$ cat src/rtl/fetch_pc_gen_if.sv
// fetch_pc_gen_if: handshake bundle between the backend and the multi-slot fetch PC generator
interface fetch_pc_gen_if #(
   parameter int XLEN    = 32,
   parameter int FETCH_W = 2
);
   localparam int AW = $clog2(FETCH_W + 1);
   logic                    stall_i;
   logic [AW-1:0]           accept_cnt_i;
   logic                    dec_redir_valid_i;
   logic [XLEN-1:0]         dec_redir_target_i;
   logic                    ex_redir_valid_i;
   logic [XLEN-1:0]         ex_redir_target_i;
   logic [FETCH_W*XLEN-1:0] pc_o;
   logic [FETCH_W-1:0]      pc_valid_o;
   logic                    misalign_err_o;
   logic                    redirect_o;
   modport master (
      output stall_i, accept_cnt_i, dec_redir_valid_i, dec_redir_target_i,
             ex_redir_valid_i, ex_redir_target_i,
      input  pc_o, pc_valid_o, misalign_err_o, redirect_o
   );
   modport slave (
      input  stall_i, accept_cnt_i, dec_redir_valid_i, dec_redir_target_i,
             ex_redir_valid_i, ex_redir_target_i,
      output pc_o, pc_valid_o, misalign_err_o, redirect_o
   );
endinterface

$ cat src/rtl/fetch_pc_gen.sv
// fetch_pc_gen: presents FETCH_W consecutive fetch PCs, advances by consumed slots, handles redirects with a bubble
module fetch_pc_gen #(
   parameter int              XLEN            = 32,
   parameter int              FETCH_W         = 2,
   parameter logic [XLEN-1:0] RESET_PC        = 32'h0001_0000,
   parameter int              REDIRECT_BUBBLE = 1
) (
   input logic           clk,
   input logic           rst_n,
   fetch_pc_gen_if.slave bus
);
   localparam int AW = $clog2(FETCH_W + 1);
   localparam logic [0:0] RUN    = 1'b0;
   localparam logic [0:0] BUBBLE = 1'b1;
   logic [XLEN-1:0] base_pc;
   logic [0:0]      state;
   logic [1:0]      cnt;
   logic [AW-1:0]   adv;
   logic            redir;
   logic [XLEN-1:0] tgt;
   assign adv   = (int'(bus.accept_cnt_i) > FETCH_W) ? AW'(FETCH_W) : bus.accept_cnt_i;
   assign redir = bus.ex_redir_valid_i | bus.dec_redir_valid_i;
   assign tgt   = bus.ex_redir_valid_i ? bus.ex_redir_target_i : bus.dec_redir_target_i;
   assign bus.pc_valid_o = {FETCH_W{state == RUN}};
   for (genvar i = 0; i < FETCH_W; i++) begin : g_slot
      assign bus.pc_o[i*XLEN +: XLEN] = base_pc + XLEN'(4 * i);
   end
   // Redirects win over stall and bubble; otherwise RUN advances by clamped accept count and BUBBLE counts down
   always_ff @(posedge clk or negedge rst_n) begin
      if (!rst_n) begin
         base_pc            <= RESET_PC;
         state              <= RUN;
         cnt                <= 2'd0;
         bus.redirect_o     <= 1'b0;
         bus.misalign_err_o <= 1'b0;
      end else begin
         bus.redirect_o     <= redir;
         bus.misalign_err_o <= redir & |tgt[1:0];
         if (redir) begin
            base_pc <= {tgt[XLEN-1:2], 2'b00};
            state   <= (REDIRECT_BUBBLE > 0) ? BUBBLE : RUN;
            cnt     <= 2'(REDIRECT_BUBBLE);
         end else if (!bus.stall_i) begin
            if (state == RUN) begin
               base_pc <= base_pc + (XLEN'(adv) << 2);
            end else begin
               cnt <= cnt - 2'd1;
               if (cnt == 2'd1) state <= RUN;
            end
         end
      end
   end
endmodule

$ cat src/flat_wrapper.sv
// flat-port wrapper written by rule: the top's interface ports become plain ports
module fetch_pc_gen_flat 
#(
   parameter int              XLEN            = 32,
   parameter int              FETCH_W         = 2,
   parameter logic [XLEN-1:0] RESET_PC        = 32'h0001_0000,
   parameter int              REDIRECT_BUBBLE = 1
)
  (clk, rst_n, bus_stall_i, bus_accept_cnt_i, bus_dec_redir_valid_i, bus_dec_redir_target_i, bus_ex_redir_valid_i, bus_ex_redir_target_i, bus_pc_o, bus_pc_valid_o, bus_misalign_err_o, bus_redirect_o);
  fetch_pc_gen_if #(.XLEN(XLEN), .FETCH_W(FETCH_W)) bus_i ();
  input logic clk;
  input logic rst_n;
  input wire logic [$bits(bus_i.stall_i)-1:0] bus_stall_i;
  input wire logic [$bits(bus_i.accept_cnt_i)-1:0] bus_accept_cnt_i;
  input wire logic [$bits(bus_i.dec_redir_valid_i)-1:0] bus_dec_redir_valid_i;
  input wire logic [$bits(bus_i.dec_redir_target_i)-1:0] bus_dec_redir_target_i;
  input wire logic [$bits(bus_i.ex_redir_valid_i)-1:0] bus_ex_redir_valid_i;
  input wire logic [$bits(bus_i.ex_redir_target_i)-1:0] bus_ex_redir_target_i;
  output wire logic [$bits(bus_i.pc_o)-1:0] bus_pc_o;
  output wire logic [$bits(bus_i.pc_valid_o)-1:0] bus_pc_valid_o;
  output wire logic [$bits(bus_i.misalign_err_o)-1:0] bus_misalign_err_o;
  output wire logic [$bits(bus_i.redirect_o)-1:0] bus_redirect_o;
  assign bus_i.stall_i = bus_stall_i;
  assign bus_i.accept_cnt_i = bus_accept_cnt_i;
  assign bus_i.dec_redir_valid_i = bus_dec_redir_valid_i;
  assign bus_i.dec_redir_target_i = bus_dec_redir_target_i;
  assign bus_i.ex_redir_valid_i = bus_ex_redir_valid_i;
  assign bus_i.ex_redir_target_i = bus_ex_redir_target_i;
  assign bus_pc_o = bus_i.pc_o;
  assign bus_pc_valid_o = bus_i.pc_valid_o;
  assign bus_misalign_err_o = bus_i.misalign_err_o;
  assign bus_redirect_o = bus_i.redirect_o;
  fetch_pc_gen #(.XLEN(XLEN), .FETCH_W(FETCH_W), .RESET_PC(RESET_PC), .REDIRECT_BUBBLE(REDIRECT_BUBBLE)) u_core (.clk(clk), .rst_n(rst_n), .bus(bus_i));
endmodule
$ cat config.mk
export PLATFORM = ihp-sg13g2
export DESIGN_NAME = fetch_pc_gen_flat
export DESIGN_NICKNAME = d
export VERILOG_FILES = /design/src/rtl/fetch_pc_gen_if.sv /design/src/rtl/fetch_pc_gen.sv /design/src/flat_wrapper.sv
export SDC_FILE = /design/constraint.sdc
export NUM_CORES = 1
export LEC_CHECK = 0
export BUFFER_PORTS_ARGS = -buffer_cell sg13g2_buf_2
export CELL_PAD_IN_SITES_DETAIL_PLACEMENT = 2
export CELL_PAD_IN_SITES_GLOBAL_PLACEMENT = 2
export CORE_MARGIN = 20
export CORE_UTILIZATION = 32
export DETAILED_ROUTE_END_ITERATION = 16
export GPL_TIMING_DRIVEN = 0
export PLACE_DENSITY_LB_ADDON = 0.12
export SLEW_MARGIN = 25
export SYNTH_ARGS = -nofsm -noshare
export SYNTH_HDL_FRONTEND = slang
export SYNTH_SLANG_ARGS = --single-unit
$ cat constraint.sdc
create_clock -name clk -period 1.95 [get_ports clk]
set_input_delay 0.0975 -clock clk [delete_from_list [all_inputs] [get_ports clk]]
set_output_delay 0.0975 -clock clk [all_outputs]
set_load 0.02 [all_outputs]
==> implementation parameters, run 1 <==
Parameter                              Value

Routing
  Metal4 wirelength from detailed routing    443 um
  Initial DRC Count    104
  Wire length on Metal2    10,400 um
  Routed length on Metal3    8960 um
  Via count    roughly 3.4k
  Drt total wl    19,900 um
  Detailed-route wire length per cell    35.1 um
  First-pass iteration count of the detailed router    4
  Number of vias per cell    5.96
  Number of routed nets with antenna violations    0
  Post-detailed-route DRC marker count    0

CTS
  Worst-case clock buffer depth    2
  Clock slew at the register clock pins of the worst setup and hold paths    50 ps
  TritonCTS clock tree    done
  Total CTS buffers    9
  Number of sinks handled by clock tree synthesis    35
  Source-to-sink clock delay at the later pin of the worst-skew pair    230 ps
  Master cell of the clock root buffer    buf_4
  H-Tree Depth    3

Floorplanning
  Row count    33
  Number of primary I/O pins    139
  Core box area    between 15,000 and 20,000 um^2
  Die area    29,000 um^2
  Die width    between 150 and 200 um
  Initial core utilization    0.335
  Height of the die    170 um
  Tapcells    0

Status
  Status    completed

GRT
  Antenna violations before repair    0
  Global route total overflow    0
  Global routing usage summed across all routing layers    0.0924
  Largest net degree at the start of global routing    9
  Number of global-route vias before repair    roughly 3.7k
  First-pass GRT wire length    between 20,000 and 30,000 um

Timing
  Final Slew Violations    0
  Worst Setup Slack, final    121 ps
  Final setup viols    0
  Slew Limit Headroom    0.828
  Final-report hold violation count    0
  Highest attainable clock frequency    547 MHz
  Final cycle utilization of the critical path    0.938
  Pins over their fanout limit    0
  Minimum clock period after layout    1830 ps
  Actual slew at the worst max-slew pin    430 ps
  Clock skew after layout    5.77 ps
  Final setup TNS    0 ps

Min path
  Number of cells on the worst hold path    3
  Hold crit path type    in -> reg

Layout
  Fraction of final layout cells sized beyond drive strength 1    0.299
  Post-route design area    7040 um^2
  Commonest cells after routing, fill and taps aside    buf_2, buf_1, o21ai_1
  Final instance count without filler cells    566
  Number of nets in the finished design    634
  Area overhead of the layout relative to synthesis    29.5%
  Leading cell type in the layout, fill and taps excluded    buf_2
  Number of fillers in the final layout    1,162
  Antenna diode instance count    0

Placed design
  Total half-perimeter wirelength after legalization and detailed placement    16,500 um
  Count of port buffers added during placement    132
  Worst setup slack before clock tree synthesis    108 ps
  Total instance count after detailed placement    543
  Last weighted congestion value of the routability-driven placer    0.546
  Area of placed instances    6800 um^2

Power and ir drop
  Power per standard cell area    288 nW/um^2
  Leakage    ~600 nW
  VDD IR max    approximately 4.7 mV

Logic synthesis
  Post-synthesis average cell area    14.0 um^2
  Number of instances in the synthesized netlist    388
  Number of storage elements in the synthesis netlist    35
  Distinct cells, synth    32
  Warning count from the yosys run    1
  Portion of the post-synthesis area used by sequential elements    0.315
  Cell area after technology mapping    5440 um^2

Critical path
  Worst Reg2Reg Path Length in Cells    7
  Startpoint-to-endpoint class of the critical path    reg -> out
  Arr. time, crit path    1730 ps
  Req. time, crit path    1850 ps
  CP max FO    8
  Crit path capture type    output pin
  Type of element launching the critical path    flop

Run
  Max-Cap Viols    0
==> metrics by stage <==
stage	util	total power, mW	hold WS (ps)
after global routing	0.434	2.14	30.9
after detailed placement	0.419	1.67	251
after global placement	0.410	1.64	246
after CTS	0.431	2.05	39.3
after floorplan	-	1.40	182
final	0.434	2.03	54.3
==> metal layers <==
metal / up-vias / part of all wire / track usage
Metal1: 1731 / - / -
Metal4: 4 / 0.022 / 0
Metal2: 1585 / 0.53 / 0.234
Metal5: - / 0.00086 / 0
Metal3: 54 / 0.45 / 0.146
==> worst max-delay path, cell delays in order (launching register included) <==
cell	delay, ps
dfrbpq_1	200
buf_8	80
buf_1	160
nand4_1	140
buf_2	130
nor4_2	150
nand4_1	180
buf_1	130
nor3_2	110
xnor2_1	110
buf_2	120
==> final cells by class <==
class	count	area (um^2)	share of cell area
plain buffers	40	455	0.0647
clock buffers	9	131	0.0186
clock inverters	5	27.2	0.00386
inverters	17	92.5	0.0131
multi-input cells	295	3170	0.451
flip-flops and latches	35	1710	0.243
tie cells	4	29.0	0.00412
repair buffers	161	1420	0.201
==> registers in the layout (all words and copies together), names as in the netlist <==
signal and cells:
u_core.cnt 2, u_core.base_pc 30, u_core.bus.misalign_err_o 1, u_core.bus.redirect_o 1, u_core.state 1
==> path summary, 6_finish.rpt <==
path / endpoint / start / slack (ps)
setup / recovery: bus_pc_o[61] / u_core.base_pc[4] / 120
hold reg to reg: u_core.cnt[1] / u_core.cnt[1] / 350
max in group asynchronous: u_core.base_pc[18] / rst_n / 1330
min in group asynchronous: u_core.bus.redirect_o / rst_n / 280
hold / removal: u_core.base_pc[16] / bus_dec_redir_target_i[16] / 50
setup reg to reg: u_core.base_pc[23] / u_core.base_pc[4] / 260
==> power by group <==
group / internal, mW / switching, mW
combinational: 0.246 / 0.329
sequential: 1.03 / 0.0502
clock: 0.177 / 0.200
total: 1.45 / 0.579
==> cell families (layout without fill, tap and decap cells) <==
| kind of cell | Yosys count | count (layout) | synth area share |
|---|---|---|---|
| AO/OA/AOI/OAI | 80 | 80 | 0.148 |
| AND/OR/NAND/NOR | 159 | 159 | 0.278 |
| multiplexers | 11 | 11 | 0.0367 |
| other | 1 | 4 | 0.00133 |
| XOR/XNOR | 45 | 45 | 0.120 |
| flip-flops | 35 | 35 | 0.315 |
| buffers and inverters | 57 | 232 | 0.101 |
==> synthesized netlist by cell type <==
library cell / number / area [um^2]
o21ai_1: 37 / 336
dfrbpq_1: 35 / 1710
nand2_1: 35 / 254
xnor2_1: 33 / 479
buf_1: 23 / 167
nor2_1: 21 / 152
nand3_1: 20 / 181
a22oi_1: 18 / 195
nor3_1: 18 / 163
inv_1: 17 / 92.5
nand4_1: 17 / 185
a21oi_1: 13 / 118
xor2_1: 12 / 174
mux2_1: 11 / 200
a21o_1: 9 / 114
nand2b_1: 9 / 81.6
buf_8: 7 / 165
nor4_1: 7 / 76.2
buf_4: 6 / 87.1
and2_1: 5 / 45.4
nor2b_1: 5 / 45.4
and3_1: 4 / 50.8
buf_2: 4 / 36.3
nor4_2: 4 / 87.1
a221oi_1: 3 / 43.5
and4_1: 3 / 43.5
nor3_2: 3 / 49.0
or3_1: 3 / 38.1
nand3b_1: 2 / 25.4
nor2_2: 2 / 21.8
or2_1: 1 / 9.07
tielo: 1 / 7.26
==> timing repair <==
item                       in CTS  in global routing
hold endpoints to repair        1                  0
pin swaps                       1                  4
resized for setup               0                  1
setup endpoints to repair       3                  7
cloned                          0                  0
hold buffers                    1                  0
setup buffers                   3                  5
Power figures use the tool's default switching activity.
==> inputs of run 2 (changes only) <==
- CORE_UTILIZATION: 32 -> 33
- CTS_BUF_LIST: unset -> sg13g2_buf_4 sg13g2_buf_8
==> run 2 against run 1 <==
Maximum frequency grew 1.5%. Clock-buffer cell count unchanged. Critical path type unchanged. Clock skew is essentially flat. Highest routed layer is now Metal4.
==> implementation parameters, run 2 (synthesis results as in run 1) <==
Parameter                              Value

Critical path
  Crit path capture type    output pin
  Startpoint-to-endpoint class of the critical path    reg -> out
  CP max FO    8 (unchanged)
  Type of element launching the critical path    flop
  Req. time, crit path    1850 ps (about the same)
  Arr. time, crit path    1700 ps (-30 ps)

Timing
  Highest attainable clock frequency    555 MHz (+1.5%)
  Final setup TNS    0 ps (unchanged)
  Final cycle utilization of the critical path    0.924 (-0.0139)
  Clock skew after layout    6.04 ps (+0.265 ps)
  Final Slew Violations    0 (unchanged)
  Unrepaired setup endpoints after global routing    false
  Minimum clock period after layout    1800 ps (-27.1 ps)
  Final-report hold violation count    0 (unchanged)
  Final setup viols    0 (unchanged)
  Slew Limit Headroom    0.835 (+0.00687)
  Pins over their fanout limit    0 (unchanged)
  Hold_ws    40.2 ps (-14.1 ps)
  Actual slew at the worst max-slew pin    413 ps (-17.2 ps)

Power and ir drop
  VDD IR max    2.61 mV (-44%)
  Power per standard cell area    291 nW/um^2 (+0.73%)
  Leakage    579 nW (-1.6%)

CTS
  H-Tree Depth    3 (unchanged)
  Total CTS buffers    9 (unchanged)
  Source-to-sink clock delay at the later pin of the worst-skew pair    240 ps (about the same)
  Worst-case clock buffer depth    2 (unchanged)
  Number of sinks handled by clock tree synthesis    35 (unchanged)
  TritonCTS clock tree    done
  Clock slew at the register clock pins of the worst setup and hold paths    50 ps (about the same)
  Master cell of the clock root buffer    buf_4

Layout
  Number of nets in the finished design    630 (-0.63%)
  Number of fillers in the final layout    1,133 (-2.5%)
  Area overhead of the layout relative to synthesis    29.2%
  Antenna diode instance count    0 (unchanged)
  Number of flip-flops under the largest register name    30 (unchanged)
  Commonest cells after routing, fill and taps aside    buf_2, buf_1, o21ai_1
  Combined area of the multi-input logic cells    3170 um^2 (unchanged)
  Fraction of final layout cells sized beyond drive strength 1    0.304 (+0.00568)
  Area used by sequential logic in the layout    1710 um^2 (unchanged)
  Leading cell type in the layout, fill and taps excluded    buf_2
  Register name with the most flops    u_core.base_pc
  Post-route design area    7030 um^2 (-0.21%)
  Largest regs    u_core.base_pc x30, u_core.cnt x2

Routing
  Detailed-route wire length per cell    35.4 um (+0.80%)
  Post-detailed-route DRC marker count    0 (unchanged)
  First-pass iteration count of the detailed router    4 (unchanged)
  Number of vias per cell    6.01 (+0.89%)
  Initial DRC Count    137 (+32%)
  Via count    3,380 (+0.18%)
  Drt total wl    19,900 um (about the same)
  Number of routed nets with antenna violations    0 (unchanged)

Floorplanning
  Number of primary I/O pins    139 (unchanged)
  Tapcells    0 (unchanged)
  Initial core utilization    0.340 (+0.00502)
  Die area    28,400 um^2 (-2.3%)
  Height of the die    168 um (-1.2%)
  Core box area    16,000 um^2 (-1.5%)
  Row count    33 (unchanged)
  Die width    168 um (-1.2%)

Run
  Max-Cap Viols    0 (unchanged)

Min path
  Hold crit path type    in -> reg

GRT
  Global route total overflow    0 (unchanged)
  Antenna violations before repair    0 (unchanged)
  Global routing usage summed across all routing layers    0.0936 (+0.00118)
  First-pass GRT wire length    28,800 um (-0.57%)
  Largest net degree at the start of global routing    9 (unchanged)
  Number of global-route vias before repair    3,692 (-0.46%)

Placed design
  Count of port buffers added during placement    132 (unchanged)
  Total half-perimeter wirelength after legalization and detailed placement    16,300 um (-0.96%)
  Area of placed instances    6810 um^2 (+0.11%)
  Last weighted congestion value of the routability-driven placer    0.559 (+2.4%)

Status
  Status    completed
[run 2: cell count changes in the layout (fill, tap and decap cells not counted)]
cell / previous run / this run
buf_1: 50 / 44
buf_4: 15 / 17
[run 2: metal layers]
layer / GRT usage / wire (um) / vias up
Metal4: 0.00435 / 541 / 0
Metal3: 0.144 / 8750 / 55
Metal2: 0.237 / 10600 / 1599
Metal1: - / - / 1726
Metal5: 0 / 0 / -
[run 2: what timing repair did]
action,in CTS,in global routing
setup buffers,2,1
gates resized for setup,0,2
endpoints found under the setup margin,3,6
hold buffers,0,1
pin swaps,2,1
hold endpoints to repair,0,1
[run 2: final timing paths]
kind | start | endpoint | slack, ps | cells after the start
hold reg to reg | u_core.cnt[1] | u_core.cnt[1] | 360 | 2
max in group asynchronous | rst_n | u_core.base_pc[4] | 1100 | 4
setup reg to reg | u_core.base_pc[4] | u_core.base_pc[23] | 370 | 7
min in group asynchronous | rst_n | u_core.base_pc[9] | 210 | 2
hold / removal | bus_ex_redir_target_i[8] | u_core.base_pc[8] | 40 | 3
setup / recovery | u_core.base_pc[4] | bus_pc_o[63] | 150 | 10
[run 2: through the flow]
| stage | std cells | total power, mW | setup slack (ps) | util |
|---|---|---|---|---|
| after global placement | 523 | 1.64 | 336 | 0.417 |
| after CTS | 560 | 2.05 | 8.47 | 0.437 |
| after detailed placement | 544 | 1.67 | 116 | 0.426 |
| final | 562 | 2.04 | 148 | 0.440 |
| after floorplan | 391 | 1.40 | 558 | - |
| after global routing | 562 | 2.14 | 30.5 | 0.440 |
[run 2: worst max-delay path, stage by stage, from the launching register on]
cell      delay [ps]
dfrbpq_1         200
buf_8             80
buf_2            120
nand4_1          120
buf_4            110
nor4_2           210
nand4_1          150
buf_4            120
nor2_1            80
xor2_1           150
buf_2            130
[run 2: area by class of cell]
type,count,share of cell area
Tie cell,4,0.00413
Buffer,40,0.0648
Inverter,17,0.0132
Timing Repair Buffer,157,0.200
Clock inverter,5,0.00387
Clock buffer,9,0.0186
Multi-Input combinational cell,295,0.452
Sequential cell,35,0.244
[run 2: where the power goes]
| group | switching, mW | internal (mW) |
|---|---|---|
| registers | 0.0501 | 1.03 |
| clock network | 0.205 | 0.177 |
| logic | 0.333 | 0.247 |
==> inputs of run 3 (changes only) <==
--- a/constraint.sdc
+++ b/constraint.sdc
@@ -3,2 +3,2 @@
 set_output_delay 0.0975 -clock clk [all_outputs]
-set_load 0.02 [all_outputs]
+set_load 0.05 [all_outputs]
==> run 3 against run 2 <==
Maximum frequency rose by 0.32%. Routed wire length rose by 0.59%. Power rose by 7.8%. Cell area rose by 0.62%. Non-clock buffer count rose by 6. Sequential power barely moved. Combinational power rose by 27%. Critical path type unchanged. Utilization rose by 0.27 points. Register-to-register slack barely moved. Sequential cell count did not move. Global-route usage barely moved. Final cell count rose by 1.1%.
==> implementation parameters, run 3 (synthesis results as in run 1) <==
Parameter                              Value

GRT
  Global routing usage summed across all routing layers    0.0938 (+0.000210)
  Number of global-route vias before repair    3,700 (+0.22%)
  Global route total overflow    0 (unchanged)
  Largest net degree at the start of global routing    9 (unchanged)
  First-pass GRT wire length    28,800 um (+0.25%)
  Antenna violations before repair    0 (unchanged)

Critical path
  Startpoint-to-endpoint class of the critical path    reg -> out
  Crit path capture type    output pin
  Type of element launching the critical path    flop
  CP max FO    8 (unchanged)
  Arr. time, crit path    1700 ps (about the same)
  Req. time, crit path    1850 ps (about the same)

Floorplanning
  Die width    168 um (unchanged)
  Number of primary I/O pins    139 (unchanged)
  Height of the die    168 um (unchanged)
  Tapcells    0 (unchanged)
  Die area    28,400 um^2 (unchanged)
  Core box area    16,000 um^2 (unchanged)
  Row count    33 (unchanged)
  Initial core utilization    0.340 (unchanged)

Min path
  Hold crit path type    in -> reg

Timing
  Slew Limit Headroom    0.839 (+0.00414)
  Highest attainable clock frequency    557 MHz (+0.32%)
  Final Slew Violations    0 (unchanged)
  Clock skew after layout    5.40 ps (-0.638 ps)
  Actual slew at the worst max-slew pin    403 ps (-10.4 ps)
  Final setup TNS    0 ps (unchanged)
  Hold_ws    38.4 ps (-1.77 ps)
  Final setup viols    0 (unchanged)
  Final cycle utilization of the critical path    0.921 (-0.00291)
  Pins over their fanout limit    0 (unchanged)
  Worst Setup Slack, final    154 ps (+5.67 ps)
  Minimum clock period after layout    1800 ps (-5.67 ps)
  Unrepaired setup endpoints after global routing    false
  Final-report hold violation count    0 (unchanged)

Power and ir drop
  Power per standard cell area    311 nW/um^2 (+7.1%)
  Total power consumption of the routed design    2.20 mW (+7.8%)
  VDD IR max    3.29 mV (+26%)
  Leakage    575 nW (-0.56%)

Routing
  Initial DRC Count    136 (-0.73%)
  Number of routed nets with antenna violations    0 (unchanged)
  Via count    3,425 (+1.3%)
  Detailed-route wire length per cell    35.2 um (-0.47%)
  Number of vias per cell    6.03 (+0.26%)
  First-pass iteration count of the detailed router    4 (unchanged)
  Post-detailed-route DRC marker count    0 (unchanged)
  Drt total wl    20,000 um (+0.59%)

Layout
  Antenna diode instance count    0 (unchanged)
  Area overhead of the layout relative to synthesis    30.0%
  Largest regs    u_core.base_pc x30, u_core.cnt x2
  Leading cell type in the layout, fill and taps excluded    buf_2
  Post-route design area    7070 um^2 (+0.62%)
  Fraction of final layout cells sized beyond drive strength 1    0.301 (-0.00321)
  Number of flip-flops under the largest register name    30 (unchanged)
  Commonest cells after routing, fill and taps aside    buf_2, buf_1, o21ai_1
  Number of nets in the finished design    636 (+0.95%)
  Register name with the most flops    u_core.base_pc

Placed design
  Count of port buffers added during placement    132 (unchanged)
  Total half-perimeter wirelength after legalization and detailed placement    16,300 um (unchanged)
  Last weighted congestion value of the routability-driven placer    0.559 (unchanged)
  Worst setup slack before clock tree synthesis    69.9 ps (-46.0 ps)
  Area of placed instances    6810 um^2 (unchanged)

CTS
  Total CTS buffers    9 (unchanged)
  H-Tree Depth    3 (unchanged)
  Clock slew at the register clock pins of the worst setup and hold paths    50 ps (about the same)
  Master cell of the clock root buffer    buf_4
  TritonCTS clock tree    done
  Number of sinks handled by clock tree synthesis    35 (unchanged)
  Worst-case clock buffer depth    2 (unchanged)
  Source-to-sink clock delay at the later pin of the worst-skew pair    240 ps (about the same)

Status
  Status    completed

Run
  Max-Cap Viols    0 (unchanged)
run 3: changes by cell type in the layout (fill, tap and decap cells not counted), sizes merged:
cell	change
buf	+6
run 3: final timing paths:
check | depth (start not counted) | startpoint | slack, ps | end
min | 3 | bus_ex_redir_target_i[8] | 40 | u_core.base_pc[8]
max in group asynchronous | 4 | rst_n | 1100 | u_core.base_pc[4]
max | 10 | u_core.base_pc[4] | 150 | bus_pc_o[63]
min in group asynchronous | 2 | rst_n | 210 | u_core.base_pc[9]
min reg2reg | 2 | u_core.cnt[1] | 360 | u_core.cnt[1]
max reg2reg | 7 | u_core.base_pc[4] | 360 | u_core.base_pc[23]
run 3: per-layer routing:
metal,vias to the layer above,global-route usage,wire length [um]
Metal1,1733,-,-
Metal2,1619,0.238,10600
Metal3,71,0.144,8780
Metal4,2,0.00435,554
Metal5,-,0,37
run 3: stage by stage:
stage,utilization,cells
after CTS,0.438,562
final,0.442,568
after floorplan,-,391
after global placement,0.417,523
after detailed placement,0.426,544
after global routing,0.442,568
run 3: layout make-up:
| class | count | area, um^2 |
|---|---|---|
| clock buffer | 9 | 131 |
| multi-input combinational | 295 | 3170 |
| clock inverter | 5 | 27.2 |
| buffer | 40 | 455 |
| sequential | 35 | 1710 |
| tie | 4 | 29.0 |
| timing repair buffer | 163 | 1450 |
| inverter | 17 | 92.5 |
| fill | 1135 | 8920 |
run 3: worst max-delay path: stages (launching register included):
cell and delay (ps):
dfrbpq_1 200, buf_8 80, buf_2 120, nand4_1 120, buf_2 120, nor4_2 150, nand4_1 150, buf_4 120
nor2_1 80, xor2_1 160, buf_4 160
run 3: power breakdown:
part,internal [mW],switching (mW)
registers,1.03,0.0504
clock network,0.177,0.206
logic,0.251,0.488
run 3: repair_timing:
item | in CTS | in global routing
endpoints found under the setup margin | 3 | 8
hold buffers | 0 | 1
setup buffers | 4 | 5
hold endpoints to repair | 0 | 1
gates resized for setup | 0 | 3
pin swaps | 2 | 2
